### src/rtl/transfer_datapath.sv
// Register-transfer datapath behind the microcoded control unit: PC, SP, MA, MD,
// IR, A, AP and OUT, with one 4-bit transfer command executed per clock.
module transfer_datapath #(
    parameter int                DATA_W  = 8,
    parameter logic [DATA_W-1:0] PC_INIT = 8'h00,
    parameter logic [DATA_W-1:0] SP_INIT = 8'hFF
) (
    input  logic              i_clk,
    input  logic              i_rst,
    input  logic [3:0]        i_transfer_cmd,
    input  logic              i_inc_pc,
    input  logic [1:0]        i_inc_dec_sp,
    input  logic              i_alu_res_to_ap,
    input  logic              i_reset_ir,
    input  logic [DATA_W-1:0] i_alu_result,
    input  logic [DATA_W-1:0] i_in_data,
    input  logic [DATA_W-1:0] i_mem_rdata,
    output logic [DATA_W-1:0] o_mem_addr,
    output logic [DATA_W-1:0] o_mem_wdata,
    output logic              o_mem_we,
    output logic [7:0]        o_opcode,
    output logic [DATA_W-1:0] o_a,
    output logic [DATA_W-1:0] o_ap,
    output logic [DATA_W-1:0] o_pc,
    output logic [DATA_W-1:0] o_sp,
    output logic [DATA_W-1:0] o_out_data,
    output logic              o_out_valid
);

    typedef enum logic [3:0] {
        CMD_NOP      = 4'h0,
        CMD_MA_PC    = 4'h1,
        CMD_MD_MEM   = 4'h2,
        CMD_IR_MD    = 4'h3,
        CMD_MA_MD    = 4'h4,
        CMD_ACC_MD   = 4'h5,
        CMD_MA_AP    = 4'h6,
        CMD_MA_SP    = 4'h7,
        CMD_MD_ACC   = 4'h8,
        CMD_MEM_WR   = 4'h9,
        CMD_ACC_ALU  = 4'hA,
        CMD_PC_MD    = 4'hB,
        CMD_A_IN     = 4'hC,
        CMD_OUT_A    = 4'hD,
        CMD_PC_AP    = 4'hE,
        CMD_MD_PC    = 4'hF
    } cmd_e;

    logic [DATA_W-1:0] pc_q, pc_d;
    logic [DATA_W-1:0] sp_q, sp_d;
    logic [DATA_W-1:0] ma_q, ma_d;
    logic [DATA_W-1:0] md_q, md_d;
    logic [DATA_W-1:0] ir_q, ir_d;
    logic [DATA_W-1:0] a_q, a_d;
    logic [DATA_W-1:0] ap_q, ap_d;
    logic [DATA_W-1:0] out_q, out_d;
    logic              out_valid_q, out_valid_d;

    cmd_e cmd;
    logic sel_ap;

    assign cmd = cmd_e'(i_transfer_cmd);

    // Opcodes whose memory operand lives in AP rather than A.
    assign sel_ap = ir_q[1] | (ir_q == DATA_W'(8'hC1));

    always_comb begin
        pc_d        = pc_q;
        sp_d        = sp_q;
        ma_d        = ma_q;
        md_d        = md_q;
        ir_d        = ir_q;
        a_d         = a_q;
        ap_d        = ap_q;
        out_d       = out_q;
        out_valid_d = 1'b0;

        if (i_inc_pc) begin
            pc_d = pc_q + DATA_W'(1);
        end

        case (i_inc_dec_sp)
            2'b01:   sp_d = sp_q + DATA_W'(1);
            2'b10:   sp_d = sp_q - DATA_W'(1);
            default: sp_d = sp_q;
        endcase

        if (i_reset_ir) begin
            ir_d = '0;
        end

        // Placed after the strobes so that a load of PC or IR overrides them.
        case (cmd)
            CMD_MA_PC:   ma_d = pc_q;
            CMD_MD_MEM:  md_d = i_mem_rdata;
            CMD_IR_MD:   ir_d = md_q;
            CMD_MA_MD:   ma_d = md_q;
            CMD_ACC_MD: begin
                if (sel_ap) ap_d = md_q;
                else        a_d  = md_q;
            end
            CMD_MA_AP:   ma_d = ap_q;
            CMD_MA_SP:   ma_d = sp_q;
            CMD_MD_ACC:  md_d = sel_ap ? ap_q : a_q;
            CMD_ACC_ALU: begin
                if (i_alu_res_to_ap) ap_d = i_alu_result;
                else                 a_d  = i_alu_result;
            end
            CMD_PC_MD:   pc_d = md_q;
            CMD_A_IN:    a_d  = i_in_data;
            CMD_OUT_A: begin
                out_d       = a_q;
                out_valid_d = 1'b1;
            end
            CMD_PC_AP:   pc_d = ap_q;
            CMD_MD_PC:   md_d = pc_q;
            default: ;
        endcase
    end

    always_ff @(posedge i_clk) begin
        if (i_rst) begin
            pc_q        <= PC_INIT;
            sp_q        <= SP_INIT;
            ma_q        <= '0;
            md_q        <= '0;
            ir_q        <= '0;
            a_q         <= '0;
            ap_q        <= '0;
            out_q       <= '0;
            out_valid_q <= 1'b0;
        end else begin
            pc_q        <= pc_d;
            sp_q        <= sp_d;
            ma_q        <= ma_d;
            md_q        <= md_d;
            ir_q        <= ir_d;
            a_q         <= a_d;
            ap_q        <= ap_d;
            out_q       <= out_d;
            out_valid_q <= out_valid_d;
        end
    end

    assign o_mem_we    = (cmd == CMD_MEM_WR) & ~i_rst;
    assign o_mem_addr  = ma_q;
    assign o_mem_wdata = md_q;
    assign o_opcode    = ir_q[7:0];
    assign o_a         = a_q;
    assign o_ap        = ap_q;
    assign o_pc        = pc_q;
    assign o_sp        = sp_q;
    assign o_out_data  = out_q;
    assign o_out_valid = out_valid_q;

endmodule

### config.mk
export PLATFORM = ihp-sg13g2
export DESIGN_NAME = transfer_datapath
export DESIGN_NICKNAME = d
export VERILOG_FILES = /design/src/rtl/transfer_datapath.sv
export SDC_FILE = /design/constraint.sdc
export NUM_CORES = 1
export LEC_CHECK = 0
export BUFFER_PORTS_ARGS = -buffer_cell sg13g2_buf_4
export CAP_MARGIN = 20
export CORE_UTILIZATION = 50
export CTS_BUF_LIST = sg13g2_buf_4
export DETAILED_ROUTE_END_ITERATION = 8
export GPL_TIMING_DRIVEN = 1
export PLACE_DENSITY = 0.75
export SYNTH_ARGS = -nofsm -noshare
export SYNTH_HDL_FRONTEND = slang
export SYNTH_SLANG_ARGS = --single-unit
export TNS_END_PERCENT = 1
### constraint.sdc
create_clock -name i_clk -period 1.4 [get_ports i_clk]
set_input_delay 0.21 -clock i_clk [delete_from_list [all_inputs] [get_ports i_clk]]
set_output_delay 0.21 -clock i_clk [all_outputs]
set_load 0.02 [all_outputs]
# Word level (Yosys, flattened, before mapping)
# Cells that the tools add are included.
# W data, S select, Z words.
[word_totals]
elab_cells = 61
output_inout_bits = 66
input_bits = 35
reg_bits = 65
[classes]
muxes = 15
add_sub_neg = 3
n_reduce_logical = 9
n_eq_ne = 22
n_bitwise = 3
[op_table]
columns = ["operator", "n"]
rows = [
  ["$mux W8", 8],
  ["$pmux W8 S2", 3],
  ["$pmux W8 S3", 2],
  ["$eq A4 B4 Y1 const B", 8],
  ["$pmux W8 S4", 1],
  ["$add A8 B1 Y8 const B", 2],
  ["$eq A4 B3 Y1 const B", 4],
  ["$reduce_bool A3 Y1", 3],
  ["$eq A4 B2 Y1 const B", 2],
  ["$eq A8 B8 Y1 const B", 1],
  ["$ne A2 B2 Y1 const B", 4],
  ["$sub A8 B1 Y8 const B", 1],
  ["$reduce_and A3 Y1", 2],
  ["$reduce_bool A2 Y1", 3],
  ["$eq A4 B1 Y1 const B", 1],
  ["$reduce_bool A4 Y1", 1],
  ["$eq A2 B1 Y1 const B", 1],
  ["$eq A2 B2 Y1 const B", 1],
  ["$and A1 B1 Y1", 1],
  ["$mux W1", 1],
  ["$not A1 Y1", 1],
  ["$or A1 B1 Y1", 1],
]

# Depth between registers and ports, before layout
# Gate-level depths: netlist of run 1.
[depth]
word_depth = 4
ltp_mapped = 8

# Worst setup path before layout of run 1
# No wires, ideal clock.
[synth_path]
path_kind = "reg2reg"
startpoint = "register ir_q[4], in the netlist o_opcode[4]"
endpoint = "register a_q[0], in the netlist o_a[0]"
setup_slack_ns = 0.293
setup_time_ns = 0.138
t_required_ns = 1.262
t_arrival_ns = 0.969
path_stages_with_launch = 8
cell_sequence = "dfrbpq_1 > or2_1 > nor4_2 > or4_1 > buf_4 > o21ai_1 > buf_2 > a221oi_1"
[synth_via]
elab_chain_len = 4
[synth_rtl]
columns = ["item", "line", "rtl"]
rows = [
  ["from (decl)", "53", "logic [DATA_W-1:0] ir_q, ir_d;"],
  ["from (signal assigned)", "137", "ir_q <= ir_d;"],
  ["$eq A8 B8 Y1", "65", "assign sel_ap = ir_q[1] | (ir_q == DATA_W'(8'hC1));"],
  ["$or A1 B1 Y1", "65", ""],
  ["$ne A2 B2 Y1 (no source line)", "-", ""],
  ["$reduce_and A3 Y1 (no source line)", "-", ""],
  ["to (signal assigned)", "128", "a_q <= '0;"],
  ["to (signal assigned)", "138", "a_q <= a_d;"],
  ["to (decl)", "54", "logic [DATA_W-1:0] a_q, a_d;"],
]
# Every way passes these cells.
# A chain may end at the register's enable or synchronous reset.

# Worst setup path after layout of run 1
[layout_path]
startpoint = "register ir_q[5], in the netlist o_opcode[5]"
endpoint = "register a_q[6], in the netlist o_a[6]"
# Same word-level chain as after synthesis.

==> run_results.csv, run 1 <==
group,metric,value,unit
status,status,"complete, but fails checks",
status,violations,"max-fanout violations",
setup_path,start_kind,"flop",
die,dieArea,0.0248,mm2
sta,finalSetupViolations,0,
grt,grt_usage,0.105,
clock_tree,postCtsHoldBufs,0,
finish,area_growth,29.2,%
setup_path,startpoint,"o_opcode[5]",
detailed_routing,drt_iter0_markers,321,
clock_tree,clock_latency,0.29,ns
clock_tree,clock_path_buffers,2,
synthesis,synth_common_cells,"dfrbpq_1 (65), a21oi_1 (45), nand2_1 (43), o21ai_1 (43), a221oi_1 (29)",
sta,post-route-min-period,1.28,ns
setup_path,cp_data_arrival_time,1.41,ns
placed_design,gp_congestion,0.555,
grt,grt_antenna_before_repair,0,
setup_path,cp_max_fo,8,
sta,worstMarginPinSlew,0.408,ns
synthesis,seq_area_frac_synth,0.424,
setup_path,crit_chain,"or2_1, nor4_2, or4_1, o21ai_1, a221oi_1",
placed_design,io_buffers,100,
synthesis,yosys-top-cells-area,"dfrbpq_1 (42%), a221oi_1 (5.6%), a21oi_1 (5.4%), o21ai_1 (5.2%), nand2_1 (4.2%)",
power,p_leak,370,nW
clock_tree,cts.reportedPaths.clkPinSlew,0.05,ns
finish,final_core_util,0.658,
finish,antenna_cells,0,
clock_tree,numCtsBuffers,17,
finish,drive_above_1_share,0.211,
power,powerDensity,438,mW/mm2
detailed_routing,vias,4252,
setup_path,required,1.54,ns
synthesis,synthesis.area,0.00751,mm2
setup_path,worstSetupPathType,"flop to flop",
finish,seq_area,0.00318,mm2
sta,drv_fanout,1,
sta,fmax,0.782,GHz
power,switching_share,0.214,
die,tapCellCount,0,
flow_run,maxCapViolations,0,
detailed_routing,detail-route-antenna-nets,0,
placed_design,dp_hpwl,14.6,mm
finish,fin_nets,725,
sta,hold_violations,0,
power,p_sw,0.000911,W
hold_path,hold_class,"input port to flop",
synthesis,synth_flop_cell,"dfrbpq_1",
finish,multi_input_area,0.00368,mm2
setup_path,max_stage_delay,0.22,ns
sta,skew,0.00977,ns
grt,grt_pass1_wl,29.0,mm
finish,nFillCells,778,
die,start_util,0.509,
detailed_routing,wl,18.8,mm
setup_path,critPathBufInv,0,
grt,grt_pass1_vias,4233,
power,pwr-share-clk,0.231,
synthesis,syn_area_per_cell,15.1,um2
setup_path,timing.rr.start,"o_opcode[5]",
synthesis,synth_seq_cells,65,
synthesis,yosysMostFrequentCell,"dfrbpq_1",
setup_path,crit_path_end_kind,"flop",
synthesis,synth_area_leader_cell,"dfrbpq_1",
setup_path,critPathSlowestCell,"nor4_2",
die,die_x,158,um
synthesis,synthCells,496,
clock_tree,htreeDepth,4,
synthesis,ys.warnings.count,1,
detailed_routing,wl_per_cell,26.8,um
detailed_routing,drcViolationCount,0,
die,ios,101,
clock_tree,clk_root_buffer_cell,"buf_4",
synthesis,ys_types,36,
power,finalPower,0.00425,W
clock_tree,cts_tree,"done",
sta,tns,0,ns
clock_tree,clkSinkCount,65,
grt,grt_max_degree,17,
detailed_routing,dr.pass1.iters,4,
setup_path,crit_family,"simple AND/OR/NAND/NOR gates",
detailed_routing,viasPerCell,6.05,
power,pwr-share-comb,0.137,
sta,slew_viol_final,0,
sta,rsz0062_at_grt,"no",
power,power_frac_seq,0.632,
power,peakVddDrop,6.20,mV
power,power.internal,0.00334,W
synthesis,synth_top_cell_area_share,0.424,
die,die_h,158,um
clock_tree,post-cts-setup-buffers,0,
sta,maxSlewHeadroom,0.837,
sta,finalCritPeriodShare,0.914,
clock_tree,post_cts_resized,0,
die,coreArea,0.0147,mm2
grt,gr-total-overflow,0,
hold_path,hp-start,"i_rst",
die,row_count,32,
through the flow:
step           instances  cell area (um2)  hold WS, ns  setup WS (ns)
2_1_floorplan        560             7970        0.335          0.293
3_3_place_gp         670             9370        0.288          0.120
3_5_place_dp         671             9370        0.295         0.0480
4_1_cts              703             9700        0.108          0.129
5_1_grt              703             9700       0.0894         0.0149
6_report             703             9700        0.115          0.121
final cells by class:
class	instances	area share
clock buffers	17	0.0254
clock inverters	15	0.00842
inverters	20	0.0116
tie cells	65	0.0486
multi-input cells	363	0.379
flip-flops and latches	65	0.328
repair buffers	158	0.198
cells by family after synthesis:
kind of cell	share of synthesized area
other	0.000966
XOR/XNOR	0.0193
buffers and inverters	0.0848
flip-flops	0.424
multiplexers	0.0121
AND/OR/NAND/NOR	0.270
AO/OA/AOI/OAI	0.189
flip-flops by register name, summed over array words and instances, names as in the netlist:
name	count
o_opcode	8
o_out_data	8
o_sp	8
o_ap	8
o_a	8
o_out_valid	1
o_pc	8
o_mem_addr	8
o_mem_wdata	8
power by group through the flow:
stage / sequential (W) / combinational [W] / clock [W]
after global placement: 0.00272 / 0.000562 / 0
after global routing: 0.00270 / 0.000637 / 0.00108
after floorplan: 0.00272 / 0.000315 / 0
final: 0.00269 / 0.000581 / 0.000982
after CTS: 0.00269 / 0.000577 / 0.000997
after detailed placement: 0.00272 / 0.000572 / 0
layer usage:
layer	track usage	part of all wire	up-vias	wire, um
Metal5	0	0	-	0
Metal3	0.169	0.46	138	8660
Metal4	0.00202	0.036	0	672
Metal1	-	-	2143	-
Metal2	0.257	0.50	1971	9520
cell usage in the layout, fill, tap and decap left out, drive strengths merged:
master	count
and3	1
nand4	3
a21oi	45
tiehi	65
or2	4
nor2b	23
a21o	3
nor3	39
xor2	6
a22oi	15
nor2	20
buf	175
and2	17
nand3b	15
or3	2
o21ai	43
a221oi	29
mux2	5
xnor2	4
nand2	46
inv	35
dfrbpq	65
or4	1
nor4	3
and4	1
nand2b	14
nand3	24
path summary, 6_finish.rpt:
kind	to	slack [ns]	cells after the start
worst max-delay path	o_a[6]	0.12	5
worst max register to register	o_a[6]	0.12	5
worst min register to register	o_out_data[7]	0.31	2
worst min-delay path	o_pc[7]	0.12	2
No activity file was read; power rests on OpenSTA's default activity.
==> run 2: changes to the inputs <==
--- a/config.mk
+++ b/config.mk
@@ -5,13 +5,14 @@
 export SDC_FILE = /design/constraint.sdc
 export NUM_CORES = 1
 export LEC_CHECK = 0
+export ABC_AREA = 1
 export BUFFER_PORTS_ARGS = -buffer_cell sg13g2_buf_4
 export CAP_MARGIN = 20
 export CORE_UTILIZATION = 50
 export CTS_BUF_LIST = sg13g2_buf_4
 export DETAILED_ROUTE_END_ITERATION = 8
 export GPL_TIMING_DRIVEN = 1
-export PLACE_DENSITY = 0.75
+export PLACE_DENSITY = 0.76
 export SYNTH_ARGS = -nofsm -noshare
 export SYNTH_HDL_FRONTEND = slang
 export SYNTH_SLANG_ARGS = --single-unit
==> run 2 against run 1 <==
Net effect:
- the flow still finishes with violations (max-fanout violations)
- first-iteration DRC count shrank 5.0%
- hold slack improved by 0.074 ns
- power grew 3.5%
- utilization rose by 3.9 points
- design area shrank 4.2%
- routed wire length is 7.1% lower
- synthesized cell count is 3.6% lower
==> run_results.csv, run 2 <==
group,metric,value,unit
status,status,"complete, but fails checks",
status,violations,"max-fanout violations",
synthesis,synth_area_leader_cell,"dfrbpq_1",
sta,maxSlewHeadroom,0.873,
setup_path,worstSetupPathType,"flop to flop",
clock_tree,numCtsBuffers,17,
placed_design,dp_cells,660,
synthesis,synthMuxAreaShare,0,
placed_design,gp_congestion,0.535,
clock_tree,post-cts-setup-buffers,0,
clock_tree,clkSinkCount,65,
clock_tree,clk_root_buffer_cell,"buf_4",
setup_path,r2r_setup_slack,0.19,ns
sta,rsz0062_at_grt,"no",
hold_path,hold_class,"input port to flop",
die,dieArea,0.0234,mm2
power,powerDensity,473,mW/mm2
sta,tns,0,ns
clock_tree,post_cts_resized,0,
detailed_routing,route.metal3.wl,7.57,mm
finish,seq_area,0.00318,mm2
setup_path,crit_path_end_kind,"flop",
die,tapCellCount,0,
finish,multi_input_area,0.00314,mm2
sta,finalSetupViolations,0,
clock_tree,clock_latency,0.28,ns
die,die_x,153,um
grt,grt_pass1_wl,27.3,mm
setup_path,timing.rr.start,"o_opcode[3]",
setup_path,cp_max_fo,7,
finish,drive_above_1_share,0.247,
setup_path,reg2regPathDepth,8,
sta,post-route-min-period,1.21,ns
detailed_routing,dr.pass1.iters,4,
synthesis,synthSimpleGateAreaFrac,0.185,
synthesis,synthXorXnorAreaFrac,0.0167,
synthesis,synth_flop_cell,"dfrbpq_1",
synthesis,synthCells,478,
setup_path,start_kind,"flop",
sta,drv_fanout,1,
die,row_count,30,
finish,area_growth,33.3,%
setup_path,crit_chain,"nor4_2, nand4_1, and2_1, buf_4, buf_1, nand2b_1, nand3_1, a21oi_1",
hold_path,hp-start,"i_mem_rdata[5]",
setup_path,crit_family,"simple AND/OR/NAND/NOR gates",
grt,gr-total-overflow,0,
sta,fmax,0.826,GHz
detailed_routing,wl_per_cell,25.3,um
setup_path,critPathSlowestCell,"dfrbpq_1",
synthesis,ys_types,31,
clock_tree,postCtsHoldBufs,0,
detailed_routing,vias,3945,
hold_path,hold_path_depth,3,
synthesis,synth_seq_cells,65,
sta,slew_viol_final,0,
clock_tree,cts.reportedPaths.clkPinSlew,0.04,ns
synthesis,synth_top_cell_area_share,0.457,
clock_tree,clock_path_buffers,2,
setup_path,cp_data_arrival_time,1.37,ns
synthesis,synthesis.area,0.00697,mm2
grt,grt_max_degree,17,
die,coreArea,0.0133,mm2
sta,worstMarginPinSlew,0.319,ns
finish,layout_common_cells,"buf_4 (118), inv_1 (67), dfrbpq_1 (65), tiehi (65), a21oi_1 (64)",
detailed_routing,metal4WireLength,808,um
synthesis,yosys-top-cells-area,"dfrbpq_1 (46%), a21oi_1 (8.3%), o21ai_1 (7.4%), a221oi_1 (5.0%), nand2_1 (4.7%)",
grt,grt_antenna_before_repair,0,
sta,skew,0.00531,ns
synthesis,yosysMostFrequentCell,"dfrbpq_1",
synthesis,synth_compound_area_frac,0.248,
die,die_h,153,um
synthesis,syn_area_per_cell,14.6,um2
sta,finalCritPeriodShare,0.865,
die,start_util,0.523,
setup_path,timing.rr.end,"o_mem_wdata[0]",
detailed_routing,wl,17.5,mm
detailed_routing,drt_iter0_markers,305,
clock_tree,cts_tree,"done",
grt,grt_usage,0.103,
synthesis,ys.warnings.count,1,
detailed_routing,detail-route-antenna-nets,0,
clock_tree,htreeDepth,4,
sta,layout_setup_ws,0.189,ns
synthesis,synth_common_cells,"dfrbpq_1 (65), a21oi_1 (64), o21ai_1 (57), inv_1 (52), nand2_1 (45)",
placed_design,io_buffers,100,
finish,final_common_cell,"buf_4",
setup_path,max_stage_delay,0.21,ns
setup_path,critPathBufInv,2,
hold_path,hold_end,"o_mem_wdata[5]",
placed_design,dp_hpwl,14.5,mm
finish,fin_nets,714,
detailed_routing,viasPerCell,5.70,
placed_design,place_ws,0.133,ns
power,p_leak,307,nW
synthesis,seq_area_frac_synth,0.457,
flow_run,maxCapViolations,0,
finish,nFillCells,680,
synthesis,synth_comb_area_leader,"compound AO/OA/AOI/OAI gates",
setup_path,required,1.56,ns
detailed_routing,drcViolationCount,0,
power,peakVddDrop,7.49,mV
finish,antenna_cells,0,
die,ios,101,
detailed_routing,metal2_length,9.13,mm
grt,grt_pass1_vias,3894,
setup_path,crit_cells,8,
finish,final_cells,692,
sta,hold_violations,0,
-- run 2: cell types whose count changed in the layout (fill, tap and decap cells not counted), moves of 11 or more --
cell and change:
a21oi_1 +19, and2_1 -13, buf_1 -12, inv_1 +34, nand3b_1 -15, nor2_1 +12, nor2_2 +15, nor2b_1 -20
nor3_1 -23, nor3_2 -11, o21ai_1 +14
-- run 2: layer usage --
layer	GRT usage	up-vias	share of wire
Metal1	-	2045	-
Metal2	0.267	1751	0.52
Metal3	0.156	149	0.43
Metal4	0.00312	0	0.046
Metal5	0	-	0
-- run 2: cell families after synthesis --
kind of cell	after synthesis
compound gates	170
simple gates	147
buf+inv	87
flops	65
xor+xnor	8
other cells	1
-- run 2: how the worst max path moves through the flow --
stage,start,endpoint
2_1_floorplan,o_opcode[2],o_a[6]
3_3_place_gp,i_transfer_cmd[2],o_mem_addr[3]
3_5_place_dp,i_inc_dec_sp[0],o_sp[7]
4_1_cts,o_opcode[3],o_mem_wdata[4]
5_1_grt,o_pc[2],o_pc[6]
6_report,o_opcode[3],o_mem_wdata[0]
-- run 2: metrics by stage --
step | power (W) | util | hold WS, ns | area, um2
after floorplan | 0.00314 | - | 0.325 | 7440
after global placement | 0.00345 | 0.673 | 0.278 | 8970
after detailed placement | 0.00347 | 0.673 | 0.283 | 8970
after CTS | 0.00441 | 0.697 | 0.178 | 9300
after global routing | 0.00458 | 0.697 | 0.173 | 9300
final | 0.00440 | 0.697 | 0.189 | 9300
-- run 2: layout make-up --
type | instances | area share
Clock buffer | 17 | 0.0265
Inverter | 66 | 0.0429
Timing Repair Buffer | 139 | 0.191
Clock inverter | 15 | 0.00878
Tie cell | 65 | 0.0507
Sequential cell | 65 | 0.343
Multi-Input combinational cell | 325 | 0.337
-- run 2: power by group --
| part | total, W | switching, W | internal, W |
|---|---|---|---|
| combinational | 0.000702 | 0.000389 | 0.000313 |
| sequential | 0.00274 | 0.000105 | 0.00263 |
| clock | 0.000958 | 0.000484 | 0.000474 |
-- run 2: worst reg2reg max path, delay by kind of cell, from the launching register on --
kind | cells | stage delay (ns)
compound gates | 1 | 0.08
buf+inv | 2 | 0.24
flops | 1 | 0.21
simple gates | 5 | 0.58
==> run 3: changes to the inputs <==
--- a/config.mk
+++ b/config.mk
@@ -9,7 +9,7 @@
 export BUFFER_PORTS_ARGS = -buffer_cell sg13g2_buf_4
 export CAP_MARGIN = 20
 export CORE_UTILIZATION = 50
-export CTS_BUF_LIST = sg13g2_buf_4
+export CTS_BUF_LIST = sg13g2_buf_8
 export DETAILED_ROUTE_END_ITERATION = 8
 export GPL_TIMING_DRIVEN = 1
 export PLACE_DENSITY = 0.76
==> run 3 against run 2 <==
Net effect:
- the flow still finishes with violations (max-fanout violations)
- critical path type unchanged
- hold slack improved by 0.060 ns
- routed wire length rose by 0.76%
- non-clock buffer count did not move
==> run_results.csv, run 3 (synthesis results as in run 2) <==
group,metric,value,unit
detailed_routing,drcViolationCount,0,
sta,finalCritPeriodShare,0.858,
power,finalPower,0.00494,W
die,tapCellCount,0,
finish,layout_common_cells,"buf_4 (101), inv_1 (67), dfrbpq_1 (65), tiehi (65), a21oi_1 (64)",
die,dieArea,0.0234,mm2
detailed_routing,vias,3916,
grt,grt_pass1_wl,27.5,mm
detailed_routing,wl_per_cell,25.5,um
setup_path,required,1.50,ns
power,power.internal,0.00387,W
hold_path,hp-start,"i_mem_rdata[5]",
sta,finalSetupViolations,0,
clock_tree,numCtsBuffers,17,
die,ios,101,
setup_path,start_kind,"flop",
clock_tree,clkSinkCount,65,
clock_tree,clock_latency,0.22,ns
placed_design,place_ws,0.133,ns
grt,grt_max_degree,17,
sta,slew_viol_final,0,
clock_tree,htreeDepth,4,
setup_path,cp_max_fo,7,
placed_design,dp_hpwl,14.5,mm
sta,layout_setup_ws,0.198,ns
sta,maxSlewHeadroom,0.872,
placed_design,gp_congestion,0.535,
clock_tree,cts_tree,"done",
hold_path,hold_end,"o_mem_wdata[5]",
setup_path,cp_data_arrival_time,1.30,ns
finish,fin_nets,714,
sta,post-route-min-period,1.20,ns
hold_path,hold_path_depth,3,
detailed_routing,route.metal3.wl,7.53,mm
setup_path,worstSetupPathType,"flop to flop",
clock_tree,cts.reportedPaths.clkPinSlew,0.03,ns
clock_tree,clk_root_buffer_cell,"buf_8",
placed_design,io_buffers,100,
power,pwr-share-comb,0.143,
clock_tree,postCtsHoldBufs,0,
finish,drive_above_1_share,0.247,
grt,grt_antenna_before_repair,0,
power,power_frac_seq,0.556,
sta,drv_fanout,1,
setup_path,crit_path_end_kind,"flop",
grt,grt_pass1_vias,3907,
status,violations,"max-fanout violations",
finish,final_common_cell,"buf_4",
setup_path,timing.rr.start,"o_opcode[3]",
die,coreArea,0.0133,mm2
setup_path,reg2regPathDepth,8,
detailed_routing,drt_iter0_markers,305,
sta,worstMarginPinSlew,0.321,ns
flow_run,maxCapViolations,0,
sta,fmax,0.832,GHz
detailed_routing,metal4WireLength,1.09,mm
clock_tree,clock_path_buffers,2,
power,peakVddDrop,7.11,mV
die,start_util,0.523,
clock_tree,post-cts-setup-buffers,0,
setup_path,timing.rr.end,"o_mem_wdata[4]",
power,switching_share,0.216,
die,row_count,30,
sta,tns,0,ns
setup_path,r2r_setup_slack,0.20,ns
detailed_routing,viasPerCell,5.66,
power,p_sw,0.00107,W
clock_tree,post_cts_resized,0,
detailed_routing,wl,17.6,mm
detailed_routing,dr.pass1.iters,4,
hold_path,hold_class,"input port to flop",
finish,area_growth,35.5,%
sta,hold_violations,0,
grt,grt_usage,0.104,
power,pwr-share-clk,0.301,
detailed_routing,metal2_length,9.03,mm
die,die_x,153,um
power,p_leak,303,nW
detailed_routing,detail-route-antenna-nets,0,
status,status,"complete, but fails checks",
die,die_h,153,um
sta,skew,0.00339,ns
grt,gr-total-overflow,0,
sta,rsz0062_at_grt,"no",
finish,antenna_cells,0,
power,powerDensity,522,mW/mm2
## run 3: cell types whose count changed in the layout (fill, tap and decap cells not counted)
cell	before	now
buf_8	2	19
buf_4	118	101
## run 3: metal layers
layer   up-vias  track usage  part of all wire
Metal2     1719        0.271              0.51
Metal1     2046            -                 -
Metal5        -            0                 0
Metal3      151        0.158              0.43
Metal4        0      0.00312             0.062
## run 3: worst max-delay path: stages, from the launching register on
cell	delay, ns
dfrbpq_1	0.20
nor4_2	0.14
nand4_1	0.11
and2_1	0.13
buf_4	0.10
buf_1	0.13
a21oi_1	0.11
o21ai_1	0.08
a21oi_1	0.07
## run 3: how the worst max path moves through the flow
stage                            startpoint  slack, ns  depth (start not counted)             end
after CTS                       o_opcode[3]       0.20                          8  o_mem_wdata[4]
after global placement    i_transfer_cmd[2]       0.19                          8   o_mem_addr[3]
after global routing                o_pc[2]       0.08                         10         o_pc[6]
after floorplan                 o_opcode[2]       0.28                         10          o_a[6]
after detailed placement    i_inc_dec_sp[0]       0.13                         14         o_sp[7]
final                           o_opcode[3]       0.20                          8  o_mem_wdata[4]
## run 3: cell type report
| class | instances | area (um2) |
|---|---|---|
| Inverter | 66 | 399 |
| Tie cell | 65 | 472 |
| Fill cell | 669 | 3880 |
| Sequential cell | 65 | 3180 |
| Clock inverter | 15 | 81.6 |
| Timing Repair Buffer | 139 | 1780 |
| Clock buffer | 17 | 401 |
| Multi-Input combinational cell | 325 | 3140 |
## run 3: per-stage QoR
| step | instance area [um2] | instances | hold slack, ns | util |
|---|---|---|---|---|
| floorplan | 7440 | 542 | 0.325 | - |
| finish | 9450 | 692 | 0.249 | 0.709 |
| global placement | 8970 | 660 | 0.278 | 0.673 |
| detailed placement | 8970 | 660 | 0.283 | 0.673 |
| global route | 9450 | 692 | 0.246 | 0.709 |
| CTS | 9450 | 692 | 0.237 | 0.709 |
## run 3: power by group through the flow
stage          registers, W  clock network, W  logic (W)
2_1_floorplan       0.00279                 0   0.000353
3_3_place_gp        0.00277                 0   0.000679
3_5_place_dp        0.00277                 0   0.000699
4_1_cts             0.00275           0.00150   0.000702
5_1_grt             0.00276           0.00159   0.000773
6_report            0.00275           0.00149   0.000704
